[src/rtl/alu_6502_pkg.sv]
// Shared encodings for the 6502 ALU writeback slice: control one-hots, flag indices, FIFO states.
// No logic of its own; the legality helper is pure combinational.
// No flow control here; consumers handle backpressure.
package alu_6502_pkg;

    localparam logic [4:0] CTRL_SUMS = 5'b10000;
    localparam logic [4:0] CTRL_ORS  = 5'b01000;
    localparam logic [4:0] CTRL_XORS = 5'b00100;
    localparam logic [4:0] CTRL_ANDS = 5'b00010;
    localparam logic [4:0] CTRL_SRS  = 5'b00001;

    localparam int FLAG_N = 2;
    localparam int FLAG_V = 1;
    localparam int FLAG_Z = 0;

    typedef logic [2:0] flags_t;

    typedef enum logic [1:0] {
        FIFO_EMPTY   = 2'd0,
        FIFO_PARTIAL = 2'd1,
        FIFO_FULL    = 2'd2
    } fifo_state_t;

    function automatic logic ctrl_legal(input logic [4:0] ctrl);
        logic w_ok;
        case (ctrl)
            CTRL_SUMS, CTRL_ORS, CTRL_XORS, CTRL_ANDS, CTRL_SRS: w_ok = 1'b1;
            default:                                             w_ok = 1'b0;
        endcase
        return w_ok;
    endfunction

endpackage

[src/rtl/alu_6502_wb_fifo.sv]
// Small circular FIFO holding {flags, result} entries for the stage after writeback.
// Latency: a pushed entry is visible at o_rdata the cycle after the push.
// Backpressure: o_full derives from registered count only; caller must not push when full.
module alu_6502_wb_fifo
    import alu_6502_pkg::*;
#(
    parameter int DEPTH = 2,
    parameter int WIDTH = 11
) (
    input  logic             clk,
    input  logic             rst,
    input  logic             i_push,
    input  logic             i_pop,
    input  logic [WIDTH-1:0] i_wdata,
    output logic [WIDTH-1:0] o_rdata,
    output logic             o_full,
    output logic             o_empty
);

    localparam int PW = (DEPTH > 1) ? $clog2(DEPTH) : 1;
    localparam int CW = $clog2(DEPTH + 1);

    logic [WIDTH-1:0] r_mem [DEPTH];
    logic [PW-1:0]    r_wr_ptr;
    logic [PW-1:0]    r_rd_ptr;
    logic [CW-1:0]    r_count;
    fifo_state_t      w_state;

    // Storage carries no reset: the count alone decides which entries are live.
    always_ff @(posedge clk) begin
        if (i_push) begin
            r_mem[r_wr_ptr] <= i_wdata;
        end
    end

    always_ff @(posedge clk) begin
        if (rst) begin
            r_wr_ptr <= '0;
            r_rd_ptr <= '0;
            r_count  <= '0;
        end else begin
            if (i_push) begin
                r_wr_ptr <= r_wr_ptr + PW'(1);
            end
            if (i_pop) begin
                r_rd_ptr <= r_rd_ptr + PW'(1);
            end
            case ({i_push, i_pop})
                2'b10:   r_count <= r_count + CW'(1);
                2'b01:   r_count <= r_count - CW'(1);
                default: r_count <= r_count;
            endcase
        end
    end

    always_comb begin
        w_state = FIFO_PARTIAL;
        if (r_count == '0) begin
            w_state = FIFO_EMPTY;
        end else if (r_count == CW'(DEPTH)) begin
            w_state = FIFO_FULL;
        end
    end

    assign o_full  = (w_state == FIFO_FULL);
    assign o_empty = (w_state == FIFO_EMPTY);
    assign o_rdata = r_mem[r_rd_ptr];

endmodule

[src/rtl/alu_6502_wb.sv]
// Writeback after the 6502 ALU: updates A and N/V/Z, flags illegal controls, queues {flags,result}.
// Latency: A/flags one cycle after accept; queued entry at out_data one cycle after accept at earliest.
// Backpressure: in_ready = FIFO not full (registered only); optional counters under ALU6502_WB_PERF_EN.
module alu_6502_wb
    import alu_6502_pkg::*;
#(
    parameter int         DEPTH     = 2,
    parameter logic [7:0] ACC_RESET = 8'h00
) (
    input  logic        clk,
    input  logic        rst,
    input  logic        in_valid,
    output logic        in_ready,
    input  logic [7:0]  in_result,
    input  logic        in_overflow,
    input  logic [4:0]  in_control,
    input  logic        in_wr_acc,
    output logic [7:0]  acc,
    output logic [2:0]  flags,
    output logic        err,
    output logic        out_valid,
    input  logic        out_ready,
    output logic [10:0] out_data
`ifdef ALU6502_WB_PERF_EN
    ,
    output logic [15:0] perf_cnt,
    output logic [15:0] stall_cnt
`endif
);

    logic [7:0] r_acc;
    flags_t     r_flags;
    logic       r_err;
    flags_t     w_new_flags;
    logic       w_accept;
    logic       w_legal;
    logic       w_push;
    logic       w_pop;
    logic       w_full;
    logic       w_empty;

    assign w_legal  = ctrl_legal(in_control);
    assign w_accept = in_valid & in_ready;
    assign w_push   = w_accept & w_legal;
    assign w_pop    = out_valid & out_ready;

    // V only tracks the adder; logic and shift ops leave it as it was.
    always_comb begin
        w_new_flags         = r_flags;
        w_new_flags[FLAG_N] = in_result[7];
        w_new_flags[FLAG_Z] = (in_result == 8'h00);
        if (in_control == CTRL_SUMS) begin
            w_new_flags[FLAG_V] = in_overflow;
        end
    end

    always_ff @(posedge clk) begin
        if (rst) begin
            r_acc   <= ACC_RESET;
            r_flags <= '0;
            r_err   <= 1'b0;
        end else begin
            if (w_push) begin
                r_flags <= w_new_flags;
                if (in_wr_acc) begin
                    r_acc <= in_result;
                end
            end
            if (w_accept && !w_legal) begin
                r_err <= 1'b1;
            end
        end
    end

    alu_6502_wb_fifo #(
        .DEPTH (DEPTH),
        .WIDTH (11)
    ) u_fifo (
        .clk     (clk),
        .rst     (rst),
        .i_push  (w_push),
        .i_pop   (w_pop),
        .i_wdata ({w_new_flags, in_result}),
        .o_rdata (out_data),
        .o_full  (w_full),
        .o_empty (w_empty)
    );

    assign in_ready  = ~w_full;
    assign out_valid = ~w_empty;
    assign acc       = r_acc;
    assign flags     = r_flags;
    assign err       = r_err;

`ifdef ALU6502_WB_PERF_EN
    logic [15:0] r_perf_cnt;
    logic [15:0] r_stall_cnt;

    always_ff @(posedge clk) begin
        if (rst) begin
            r_perf_cnt  <= '0;
            r_stall_cnt <= '0;
        end else begin
            if (w_push) begin
                r_perf_cnt <= r_perf_cnt + 16'd1;
            end
            if (in_valid && !in_ready && (r_stall_cnt != 16'hFFFF)) begin
                r_stall_cnt <= r_stall_cnt + 16'd1;
            end
        end
    end

    assign perf_cnt  = r_perf_cnt;
    assign stall_cnt = r_stall_cnt;
`endif

endmodule

[config.mk]
export PLATFORM = ihp-sg13g2
export DESIGN_NAME = alu_6502_wb
export DESIGN_NICKNAME = d
export VERILOG_FILES = /design/src/rtl/alu_6502_pkg.sv /design/src/rtl/alu_6502_wb_fifo.sv /design/src/rtl/alu_6502_wb.sv
export SDC_FILE = /design/constraint.sdc
export NUM_CORES = 1
export LEC_CHECK = 0
export CAP_MARGIN = 20
export CORE_MARGIN = 18
export CORE_UTILIZATION = 50
export CTS_CLUSTER_DIAMETER = 30
export DETAILED_ROUTE_END_ITERATION = 8
export DONT_BUFFER_PORTS = 1
export HOLD_SLACK_MARGIN = 0.1
export PLACE_DENSITY = 0.69
export SETUP_SLACK_MARGIN = 0.02
export SYNTH_ARGS = -nofsm -noshare
export SYNTH_HDL_FRONTEND = slang
export SYNTH_SLANG_ARGS = --single-unit
[constraint.sdc]
create_clock -name clk -period 4.1 [get_ports clk]
set_clock_uncertainty 0.2 [all_clocks]
set_input_delay 0.41 -clock clk [delete_from_list [all_inputs] [get_ports clk]]
set_output_delay 0.41 -clock clk [all_outputs]
set_load 0.01 [all_outputs]
; Word-level counts from Yosys, hierarchy flattened
; Memory sizes are Yosys's and may differ from the RTL's. A register that Yosys moved wholly into a read port is not among the register bits.
; Cells that the tools add are included.
[op_classes]
n_addsub = 4
eq_ne = 9
mux = 9
bitwise_logic = 5
n_reduce_logical = 8
[ops]
columns = operator, count
row1 = $logic_not 8->1, 1
row2 = $eq 2x2->1 const B, 3
row3 = $mux 1, 6
row4 = $eq 5x1->1 const B, 1
row5 = $eq 5x2->1 const B, 1
row6 = $eq 5x3->1 const B, 1
row7 = $eq 5x4->1 const B, 1
row8 = $eq 5x5->1 const B, 1
row9 = $reduce_or 5->1, 1
row10 = $logic_not 2->1, 2
row11 = $mux 2, 2
row12 = $pmux 2 s2, 1
row13 = $and 1x1->1, 3
row14 = $add 1x1->1 const B, 2
row15 = $add 2x1->2 const B, 1
row16 = $eq 2x1->1 const B, 1
row17 = $not 1->1, 2
row18 = $reduce_and 2->1, 1
row19 = $reduce_bool 2->1, 1
row20 = $sub 2x1->2 const B, 1
row21 = $logic_and 1x1->1, 1
row22 = $logic_not 1->1, 1
[word_totals]
regBits = 16
ram_bits = 22
inputBits = 19
word_cells = 42
memories = 1
[mem_list]
columns = name, words, word_bits, read_ports, rd_clocked_by_memory_dff, wr, line_no
row1 = u_fifo.r_mem, 2, 11, 1, 1, 1, alu_6502_wb_fifo.sv:23  ; logic [WIDTH-1:0] r_mem [DEPTH];

; Longest topological paths before layout
; Gate-level depths: netlist of the first run.
[logic_depth]
depth_word = 9
depth_mapped = 7
ltp_nobuf = 5

; Cells and area by module
; A second synthesis of the first run with hierarchy kept.
[unflattened]
hier_cells = 155
area_unflattened_um2 = 3432.8
[by_module_without_submodules]
columns = module, instances, cells_each, area_each_um2
row1 = alu_6502_wb_fifo, 1, 83, 2184.5
row2 = alu_6502_wb, 1, 72, 1248.3

; Least setup slack after synthesis of the first run
; OpenSTA, ideal clock, no wires.
[synth_path]
path_type = in2reg
from = input in_control[2]
to = register r_acc[7] (netlist: acc[7])
arrival_time_ns = 1.283
slack_ns = 2.495
path_stages = 7
cell_sequence = o21ai_1 > and4_1 > a21o_2 > buf_8 > and3_1 > buf_2 > mux2_1
[synth_between]
elab_chain_len = 5
elab_cells_between_ends = 9
cone_classes = eq/ne: 5 / mux: 1 / bitwise: 1 / reduce/logical: 2
[synth_rtl]
columns = element, line_no
row1 = "start, declared", alu_6502_wb.sv:16  ; input logic [4:0] in_control,
row2 = "$eq 5x5->1, or another cell as far along", alu_6502_pkg.sv:26  ; case (ctrl)
row3 = $reduce_or 5->1 (*), alu_6502_pkg.sv:26
row4 = $mux 1 (*), alu_6502_pkg.sv:26
row5 = $and 1x1->1 (*), alu_6502_wb.sv:44  ; assign w_push = w_accept & w_legal;
row6 = $reduce_and 2->1 (no source line) (*), n/a
row7 = "end signal, assigned", alu_6502_wb.sv:66  ; r_acc <= in_result;
row8 = "end, declared", alu_6502_wb.sv:31  ; logic [7:0] r_acc;
; Mark *: on every way between the ends. The rest lies on a longest branch, timed or not.
; A chain may end at the register's enable or synchronous reset.

; Worst setup path in the final report of the first run
[layout_path]
from = input in_control[2]
to = memory u_fifo.r_mem[0][4]
[layout_between]
elab_chain_len = 6
elab_cells_between_ends = 10
cone_classes = eq/ne: 5 / mux: 3 / bitwise: 1 / reduce/logical: 1
[layout_rtl]
columns = element, line_no
row1 = "$eq 5x5->1, or another cell as far along", alu_6502_pkg.sv:26
row2 = $reduce_or 5->1 (*), alu_6502_pkg.sv:26
row3 = $mux 1 (*), alu_6502_pkg.sv:26
row4 = $and 1x1->1 (*), alu_6502_wb.sv:44
row5 = $mux 1 (*), alu_6502_wb_fifo.sv:31  ; if (i_push) begin
row6 = $mux 1 (implied by the code) (*), alu_6502_wb_fifo.sv:32  ; r_mem[r_wr_ptr] <= i_wdata;
row7 = "end, declared", alu_6502_wb_fifo.sv:23
; Marks and branches as above.

==> impl_metrics.env, run 1 <==
export IMPL_status="finished, final reports clean"
export IMPL_first_pass_iters=4
export IMPL_grt_pass1_wl_mm=9.06
export IMPL_worstSkewPairLatency_ns=0.22
export IMPL_syn_area_um2=3360
export IMPL_clk_pin_slew_ns=0.04
export IMPL_cp_startpoint="in_control[2]"
export IMPL_ir_worst_vdd_mv=1.01
export IMPL_area_delta_synth_final_pct=14.7
export IMPL_hold_viol_final=0
export IMPL_post_drt_wl_per_cell_um=28.9
export IMPL_r2r_cells=5
export IMPL_drv_fanout=0
export IMPL_io_buffers=0
export IMPL_fin_crit_ns=1.66
export IMPL_hpwl_mm=4.61
export IMPL_drv_cap=0
export IMPL_hold_path_class="in2reg"
export IMPL_use_metal4_pct=0
export IMPL_synth_cell_type_count=27
export IMPL_postSynthAreaPerCell_um2=20.9
export IMPL_initialDrtViolationCount=78
export IMPL_routed_via_count=1262
export IMPL_tritoncts="built"
export IMPL_powerDensity_nw_per_um2=209
export IMPL_grt_pass1_vias=1241
export IMPL_die_y_um=118
export IMPL_nets=231
export IMPL_drc_errors=0
export IMPL_clock_root_buffer="buf_4"
export IMPL_crit_type="in2reg"
export IMPL_coreArea_um2=6480
export IMPL_clk_path_buf_depth=2
export IMPL_setup_viol=0
export IMPL_yosysSeqAreaShare_pct=53.9
export IMPL_taps=0
export IMPL_total_power_mw=0.805
export IMPL_die_area_um2=13900
export IMPL_use_metal3_pct=9.13
export IMPL_yosys_register_bits=37
export IMPL_busiest_layer="Metal2"
export IMPL_numCtsBuffers=9
export IMPL_io_pins=44
export IMPL_post_cts_setup_buffers=0
export IMPL_htree_levels=3
export IMPL_cts_resized=0
export IMPL_grtUsageTotal_pct=6.24
export IMPL_whs_path_depth=1
export IMPL_grt_max_degree=21
export IMPL_reg2reg_from="u_fifo.r_count[1]$_SDFFE_PP0P_"
export IMPL_worstHoldStart="in_result[3]"
export IMPL_end_kind="flip-flop"
export IMPL_worstPathMaxFanout=7
export IMPL_crit_path_start_kind="input port"
export IMPL_drive_above_1_share_pct=4.69
export IMPL_worst_r2r_setup_slack_ns=2.52
export IMPL_layout_common_cells="mux2_1 (43), dfrbpq_1 (37), tiehi (37)"
export IMPL_vias_per_cell=5.92
export IMPL_cts_hold_buffers=1
export IMPL_slew_headroom_pct=89.8
export IMPL_cp_required_ns=4.01
export IMPL_leakage_nw=183
export IMPL_initial_utilization_pct=51.9
export IMPL_fmax_mhz=603
export IMPL_r2r_end="u_fifo.r_mem[0][4]$_DFFE_PP_"
export IMPL_synth_warnings=1
export IMPL_arrival_ns=1.56
export IMPL_place_congestion=0.518
export IMPL_syn_inst=161
export IMPL_numClockSinks=37
export IMPL_rsz0062_at_grt="no"
export IMPL_antenna_left=0
export IMPL_final_common_cell="mux2_1"
export IMPL_antenna_found_initial=0
export IMPL_worst_pin_slew_ns=0.256
export IMPL_slew_violations=0
export IMPL_rows=21
export IMPL_synthFlopType="dfrbpq_1"
export IMPL_fin_crit_sh_pct=40.5
export IMPL_whs_endpoint="u_fifo.r_mem[0][3]$_DFFE_PP_"
export IMPL_die_w_um=118
export IMPL_drt_wl_total_mm=6.15
export IMPL_grt_overflow=0
export IMPL_n_antenna_cell=0
export IMPL_setup_tns_ns=0
export IMPL_gr_usage_metal2_pct=16.8
-- cells by family after synthesis --
| logic type | Yosys count | share of synthesized area (%) |
|---|---|---|
| flops | 37 | 53.9 |
| compound gates | 12 | 3.62 |
| buf+inv | 15 | 3.89 |
| mux | 43 | 23.2 |
| xor+xnor | 2 | 0.864 |
| simple gates | 51 | 14.3 |
| other cells | 1 | 0.216 |
-- routing by layer --
metal	wire [um]	up-vias	share of wire (%)
Metal5	0	-	0
Metal2	3460	576	56
Metal1	-	652	-
Metal3	2540	34	41
Metal4	157	0	2.6
-- worst max path at each step --
stage | endpoint | slack [ns] | cells after the start
floorplan | acc[7]$_SDFFE_PP0P_ | 2.49 | 7
global placement | u_fifo.r_mem[0][5]$_DFFE_PP_ | 2.25 | 6
detailed placement | u_fifo.r_mem[0][4]$_DFFE_PP_ | 2.20 | 6
CTS | u_fifo.r_mem[0][4]$_DFFE_PP_ | 2.43 | 6
global route | u_fifo.r_mem[0][3]$_DFFE_PP_ | 2.35 | 6
finish | u_fifo.r_mem[0][4]$_DFFE_PP_ | 2.44 | 6
-- per-stage QoR --
step                setup slack (ns)  hold WS [ns]  instance area, um2  util, %  cells
floorplan                       2.49        0.0923                3620        -    197
global placement                2.25         0.105                3550     54.7    191
detailed placement              2.20         0.112                3550     54.7    191
CTS                             2.43         0.105                3710     57.3    204
global route                    2.35         0.101                3860     59.5    213
finish                          2.44         0.118                3860     59.5    213
-- final cells by class --
| class | instances | area (um2) |
|---|---|---|
| Fill cell | 339 | 2620 |
| Sequential cell | 37 | 1810 |
| Multi-Input combinational cell | 108 | 1410 |
| Tie cell | 37 | 269 |
| Timing Repair Buffer | 13 | 185 |
| Clock buffer | 9 | 131 |
| Inverter | 6 | 32.7 |
| Clock inverter | 3 | 16.3 |
-- synthesized netlist by cell type, drive strengths merged (2+ instances only) --
cell type,number,share of area (%)
dfrbpq,37,54
mux2,43,23
nand3,4,1.1
inv,6,0.97
nand2b,2,0.54
nand3b,3,1.1
xnor2,2,0.86
nor2b,20,5.4
and3,2,0.76
nor3,3,0.81
a21oi,6,1.6
nand2,3,0.65
buf,9,2.9
o21ai,3,0.81
nor4,3,0.97
nor2,6,1.3
and2,2,0.54
-- sequential cells by signal, summed over array words and instances, names as in the netlist, named ones only --
register         cells
u_fifo.r_mem        20
acc                  8
flags                3
u_fifo.r_count       2
err                  1
u_fifo.r_rd_ptr      1
u_fifo.r_wr_ptr      1
-- worst max-delay path: stages --
cell	delay (ns)
o21ai_1	0.11
and4_1	0.20
a21o_2	0.17
nand3b_1	0.25
buf_1	0.24
mux2_1	0.18
-- where the power goes --
part	switching, mW	internal (mW)	total [mW]
combinational	0.0343	0.0450	0.0793
clock	0.0842	0.0826	0.167
sequential	0.0161	0.542	0.558
total	0.135	0.670	0.805
(Power assumes the default switching activity.)
==> run 2: changes to the inputs <==
==> constraint.sdc (replaced) <==
create_clock -name clk -period 1.7 [get_ports clk]
set_clock_uncertainty 0.2 [all_clocks]
set_input_delay 0.17 -clock clk [delete_from_list [all_inputs] [get_ports clk]]
set_output_delay 0.17 -clock clk [all_outputs]
set_load 0.01 [all_outputs]
==> run 2 against run 1 <==
Sequential power grew 140%; non-clock buffer count grew 20; critical path type unchanged; highest routed layer is now Metal5; core utilization grew 4.5 points; die area is the same; count of clock-buffer cells in the layout is the same.
==> impl_metrics.env, run 2 (synthesized netlist as in run 1, its figures left out) <==
export IMPL_numClockSinks=37
export IMPL_reg2reg_from="u_fifo.r_count[1]$_SDFFE_PP0P_"
export IMPL_first_pass_iters=4
export IMPL_worst_r2r_setup_slack_ns=0.20
export IMPL_grt_overflow=0
export IMPL_fin_crit_sh_pct=96.1
export IMPL_drv_cap=0
export IMPL_area_delta_synth_final_pct=23.5
export IMPL_powerDensity_nw_per_um2=472
export IMPL_antenna_found_initial=0
export IMPL_worstPathMaxFanout=4
export IMPL_htree_levels=3
export IMPL_setup_viol=0
export IMPL_r2r_end="err$_SDFFE_PP0P_"
export IMPL_r2r_cells=5
export IMPL_final_common_cell="mux2_1"
export IMPL_n_antenna_cell=0
export IMPL_place_congestion=0.535
export IMPL_end_kind="flip-flop"
export IMPL_vias_per_cell=5.61
export IMPL_status="finished, final reports clean"
export IMPL_die_y_um=118
export IMPL_drc_errors=0
export IMPL_hold_path_class="reg2reg"
export IMPL_power_frac_clock_pct=20.1
export IMPL_clock_root_buffer="buf_4"
export IMPL_multi_input_area_um2=1420
export IMPL_tritoncts="built"
export IMPL_post_route_util_pct=64.1
export IMPL_crit_path_start_kind="input port"
export IMPL_antenna_left=0
export IMPL_cp_startpoint="in_control[3]"
export IMPL_numCtsBuffers=9
export IMPL_hold_viol_final=0
export IMPL_post_drt_wl_per_cell_um=25.5
export IMPL_arrival_ns=1.54
export IMPL_die_w_um=118
export IMPL_switching_power_mw=0.322
export IMPL_total_power_mw=1.96
export IMPL_io_buffers=0
export IMPL_grt_pass1_wl_mm=9.03
export IMPL_path_cells="dlygate4sd3_1, o21ai_1, and4_1, a21oi_2, nor3_1, dlygate4sd3_1, nor3_1"
export IMPL_worstSkewPairLatency_ns=0.22
export IMPL_die_area_um2=13900
export IMPL_largest_reg_flops=20
export IMPL_grt_pass1_vias=1353
export IMPL_fin_crit_ns=1.63
export IMPL_crit_end="flags[1]$_SDFFE_PP0P_"
export IMPL_cp_required_ns=1.60
export IMPL_drv_fanout=0
export IMPL_grtUsageTotal_pct=6.10
export IMPL_grt_max_degree=27
export IMPL_slew_headroom_pct=92.5
export IMPL_slew_violations=0
export IMPL_clk_pin_slew_ns=0.04
export IMPL_cp_depth=7
export IMPL_drt_wl_total_mm=5.94
export IMPL_clk_path_buf_depth=2
export IMPL_io_pins=44
export IMPL_leakage_nw=170
export IMPL_setup_tns_ns=0
export IMPL_cp_slowest_stage_delay_ns=0.41
export IMPL_critPathBufInv=2
export IMPL_slowest_stage="dlygate4sd3_1"
export IMPL_pwr_share_comb_pct=11.2
export IMPL_place_inst=192
export IMPL_swShare_pct=16.4
export IMPL_largest_register="u_fifo.r_mem"
export IMPL_initialDrtViolationCount=51
export IMPL_sequentialPowerShare_pct=68.7
export IMPL_fillerInstances=328
export IMPL_coreArea_um2=6480
export IMPL_hpwl_mm=4.47
export IMPL_ff_latch_area_um2=1810
export IMPL_crit_family="buffers and inverters"
export IMPL_rsz0062_at_grt="no"
export IMPL_layout_cells_non_filler=233
export IMPL_initial_utilization_pct=51.9
export IMPL_p_int_mw=1.64
export IMPL_drive_above_1_share_pct=6.01
export IMPL_ir_worst_vdd_mv=2.02
export IMPL_nets=251
export IMPL_fmax_mhz=612
export IMPL_rows=21
export IMPL_worst_pin_slew_ns=0.188
export IMPL_layout_common_cells="mux2_1 (43), dfrbpq_1 (37), tiehi (37)"
export IMPL_taps=0
export IMPL_routed_via_count=1308
export IMPL_crit_type="in2reg"
==> run 2: changes by cell type in the layout (fill, tap and decap cells not counted) <==
cell / delta
and3_2: +2
buf_8: +1
dlygate4sd3_1: +14
and3_1: -2
buf_1: +5
a21oi_1: -1
a21oi_2: +1
==> run 2: timing repair <==
item,in CTS,in global routing
hold buffers,23,1
setup buffers,0,1
endpoints found under the hold margin,37,8
setup endpoints to repair,0,17
resized for setup,0,5
==> run 2: how the worst min path moves through the flow <==
stage / startpoint / to / slack, ns / cells past startpoint
floorplan: u_fifo.r_wr_ptr$_SDFFE_PP0P_ / u_fifo.r_wr_ptr$_SDFFE_PP0P_ / 0.09 / 2
global placement: rst / u_fifo.r_wr_ptr$_SDFFE_PP0P_ / 0.04 / 1
detailed placement: rst / u_fifo.r_rd_ptr$_SDFFE_PP0P_ / 0.05 / 1
CTS: u_fifo.r_mem[1][7]$_DFFE_PP_ / u_fifo.r_mem[1][7]$_DFFE_PP_ / 0.12 / 1
global route: u_fifo.r_mem[0][7]$_DFFE_PP_ / u_fifo.r_mem[0][7]$_DFFE_PP_ / 0.13 / 1
finish: u_fifo.r_mem[1][5]$_DFFE_PP_ / u_fifo.r_mem[1][5]$_DFFE_PP_ / 0.12 / 1
==> run 2: power by group through the flow <==
| stage | Combinational (mW) | Clock, mW | Sequential [mW] |
|---|---|---|---|
| floorplan | 0.159 | 0 | 1.35 |
| global placement | 0.168 | 0 | 1.36 |
| detailed placement | 0.171 | 0 | 1.36 |
| CTS | 0.216 | 0.407 | 1.35 |
| global route | 0.242 | 0.443 | 1.35 |
| finish | 0.219 | 0.394 | 1.34 |
==> run 2: through the flow <==
stage               setup slack [ns]  instance area (um2)  hold WS (ns)
CTS                           0.0267                 4080         0.122
floorplan                      0.335                 3620        0.0923
detailed placement             0.177                 3550        0.0454
global placement               0.245                 3550        0.0429
global route                  0.0473                 4150         0.131
finish                        0.0657                 4150         0.120
==> run 2: final cells by class <==
| cell class | instances | area share [%] |
|---|---|---|
| flip-flops and latches | 37 | 43.7 |
| multi-input cells | 108 | 34.1 |
| repair buffers | 33 | 11.4 |
| tie cells | 37 | 6.47 |
| clock buffers | 9 | 3.15 |
| inverters | 6 | 0.787 |
| clock inverters | 3 | 0.394 |
==> run 2: worst reg2reg max path, delay by kind of cell, from the launching register on <==
family	cells	stage delay, ns
compound gates	1	0.14
simple gates	2	0.25
buf+inv	2	0.58
flops	1	0.21
==> run 2: layer usage <==
metal	global-route usage (%)	routed length (um)
Metal5	0	2
Metal4	0	151
Metal3	9.18	2520
Metal2	16.1	3260
==> run 3: changes to the inputs <==
--- a/config.mk
+++ b/config.mk
@@ -8,6 +8,7 @@
 export CAP_MARGIN = 20
 export CORE_MARGIN = 18
 export CORE_UTILIZATION = 50
+export CTS_BUF_LIST = sg13g2_buf_16
 export CTS_CLUSTER_DIAMETER = 30
 export DETAILED_ROUTE_END_ITERATION = 8
 export DONT_BUFFER_PORTS = 1
==> run 3 against run 2 <==
Maximum frequency is 6.0% higher; sequential power hardly changed; non-clock buffer count is 9 lower.
==> impl_metrics.env, run 3 (synthesized netlist as in run 1, its figures left out) <==
export IMPL_status="finished, final reports clean"
export IMPL_initialDrtViolationCount=57
export IMPL_crit_type="in2reg"
export IMPL_path_cells="dlygate4sd3_1, nor4_1, and2_1, dlygate4sd3_1, mux2_1"
export IMPL_die_y_um=118
export IMPL_ir_worst_vdd_mv=4.21
export IMPL_nets=242
export IMPL_slew_headroom_pct=90.3
export IMPL_cp_required_ns=1.54
export IMPL_post_cts_setup_buffers=0
export IMPL_drc_errors=0
export IMPL_taps=0
export IMPL_drt_wl_total_mm=6.02
export IMPL_wl_metal2_mm=3.37
export IMPL_cp_slowest_stage_delay_ns=0.41
export IMPL_largest_register="u_fifo.r_mem"
export IMPL_slew_violations=0
export IMPL_end_kind="flip-flop"
export IMPL_fin_crit_sh_pct=90.7
export IMPL_fin_crit_ns=1.54
export IMPL_worstPathMaxFanout=4
export IMPL_area_delta_synth_final_pct=27.1
export IMPL_crit_path_start_kind="input port"
export IMPL_initial_utilization_pct=51.9
export IMPL_multi_input_area_um2=1410
export IMPL_drv_fanout=0
export IMPL_worst_path_most_repeated_cell="dlygate4sd3_1"
export IMPL_layout_common_cells="mux2_1 (43), dfrbpq_1 (37), tiehi (37)"
export IMPL_leakage_nw=169
export IMPL_fmax_mhz=649
export IMPL_place_congestion=0.535
export IMPL_antenna_left=0
export IMPL_top_layer="Metal4"
export IMPL_hold_viol_final=0
export IMPL_clk_pin_slew_ns=0.02
export IMPL_post_drt_wl_per_cell_um=26.9
export IMPL_numClockSinks=37
export IMPL_worstSkewPairLatency_ns=0.16
export IMPL_slowest_stage="dlygate4sd3_1"
export IMPL_wl_metal4_um=99
export IMPL_numCtsBuffers=9
export IMPL_arrival_ns=1.38
export IMPL_tritoncts="built"
export IMPL_io_pins=44
export IMPL_largest_reg_flops=20
export IMPL_first_pass_iters=4
export IMPL_die_w_um=118
export IMPL_routed_via_count=1243
export IMPL_grt_max_degree=27
export IMPL_grt_pass1_wl_mm=9.04
export IMPL_vias_per_cell=5.55
export IMPL_io_buffers=0
export IMPL_coreArea_um2=6480
export IMPL_rows=21
export IMPL_n_antenna_cell=0
export IMPL_final_common_cell="mux2_1"
export IMPL_antenna_found_initial=0
export IMPL_clk_path_buf_depth=2
export IMPL_htree_levels=3
export IMPL_drive_above_1_share_pct=4.91
export IMPL_grt_pass1_vias=1329
export IMPL_clock_root_buffer="buf_16"
export IMPL_hold_path_class="reg2reg"
export IMPL_total_power_mw=2.61
export IMPL_hpwl_mm=4.47
export IMPL_die_area_um2=13900
export IMPL_worst_pin_slew_ns=0.244
export IMPL_grtUsageTotal_pct=6.13
export IMPL_setup_viol=0
export IMPL_metal3WireLength_mm=2.55
export IMPL_powerDensity_nw_per_um2=612
export IMPL_ff_latch_area_um2=1810
export IMPL_drv_cap=0
export IMPL_grt_overflow=0
export IMPL_rsz0062_at_grt="no"
export IMPL_setup_tns_ns=0
export IMPL_fillerInstances=314
[run 3: cell types whose count changed in the layout (fill, tap and decap cells not counted), sizes merged]
cell / delta
dlygate4sd3: -8
buf: -1
[run 3: worst max-delay path, delay by kind of cell]
kind          cells  cell delay [ns]
buf+inv           2             0.80
mux               1             0.09
simple gates      2             0.32
[run 3: worst paths after layout]
kind              depth (start not counted)  slack (ns)                      startpoint                            to
setup / recovery                          5        0.16                    in_result[1]  u_fifo.r_mem[1][8]$_DFFE_PP_
hold / removal                            1        0.11    u_fifo.r_mem[0][9]$_DFFE_PP_  u_fifo.r_mem[0][9]$_DFFE_PP_
hold reg to reg                           1        0.11    u_fifo.r_mem[0][9]$_DFFE_PP_  u_fifo.r_mem[0][9]$_DFFE_PP_
setup reg to reg                          5        0.20  u_fifo.r_count[1]$_SDFFE_PP0P_              err$_SDFFE_PP0P_
[run 3: cell type report]
class | count | area share (%)
clock buffers | 9 | 9.56
clock inverters | 3 | 0.382
inverters | 6 | 0.765
multi-input cells | 108 | 33.0
flip-flops and latches | 37 | 42.5
tie cells | 37 | 6.29
repair buffers | 24 | 7.52
[run 3: power by group]
group	total, mW	internal (mW)	switching [mW]
Clock	1.06	0.772	0.287
Combinational	0.204	0.116	0.0882
Sequential	1.35	1.31	0.0366
Total	2.61	2.20	0.411
[run 3: stage by stage]
step | hold slack [ns] | setup slack (ns) | area, um2 | cells | util (%)
final | 0.115 | 0.158 | 4270 | 224 | 65.9
after global routing | 0.125 | 0.0733 | 4270 | 224 | 65.9
after floorplan | 0.0923 | 0.335 | 3620 | 197 | -
after CTS | 0.117 | 0.132 | 4240 | 220 | 65.5
after detailed placement | 0.0454 | 0.177 | 3550 | 192 | 54.9
after global placement | 0.0429 | 0.245 | 3550 | 192 | 54.9
[run 3: routing by layer]
metal	vias up	GRT usage, %
Metal4	0	0
Metal2	551	16.5
Metal3	18	8.97
Metal1	674	-
Metal5	-	0
[run 3: repair_timing]
| action | 4_1_cts | 5_1_grt |
|---|---|---|
| resized for setup | 0 | 0 |
| hold endpoints to repair | 37 | 0 |
| hold buffers | 16 | 0 |
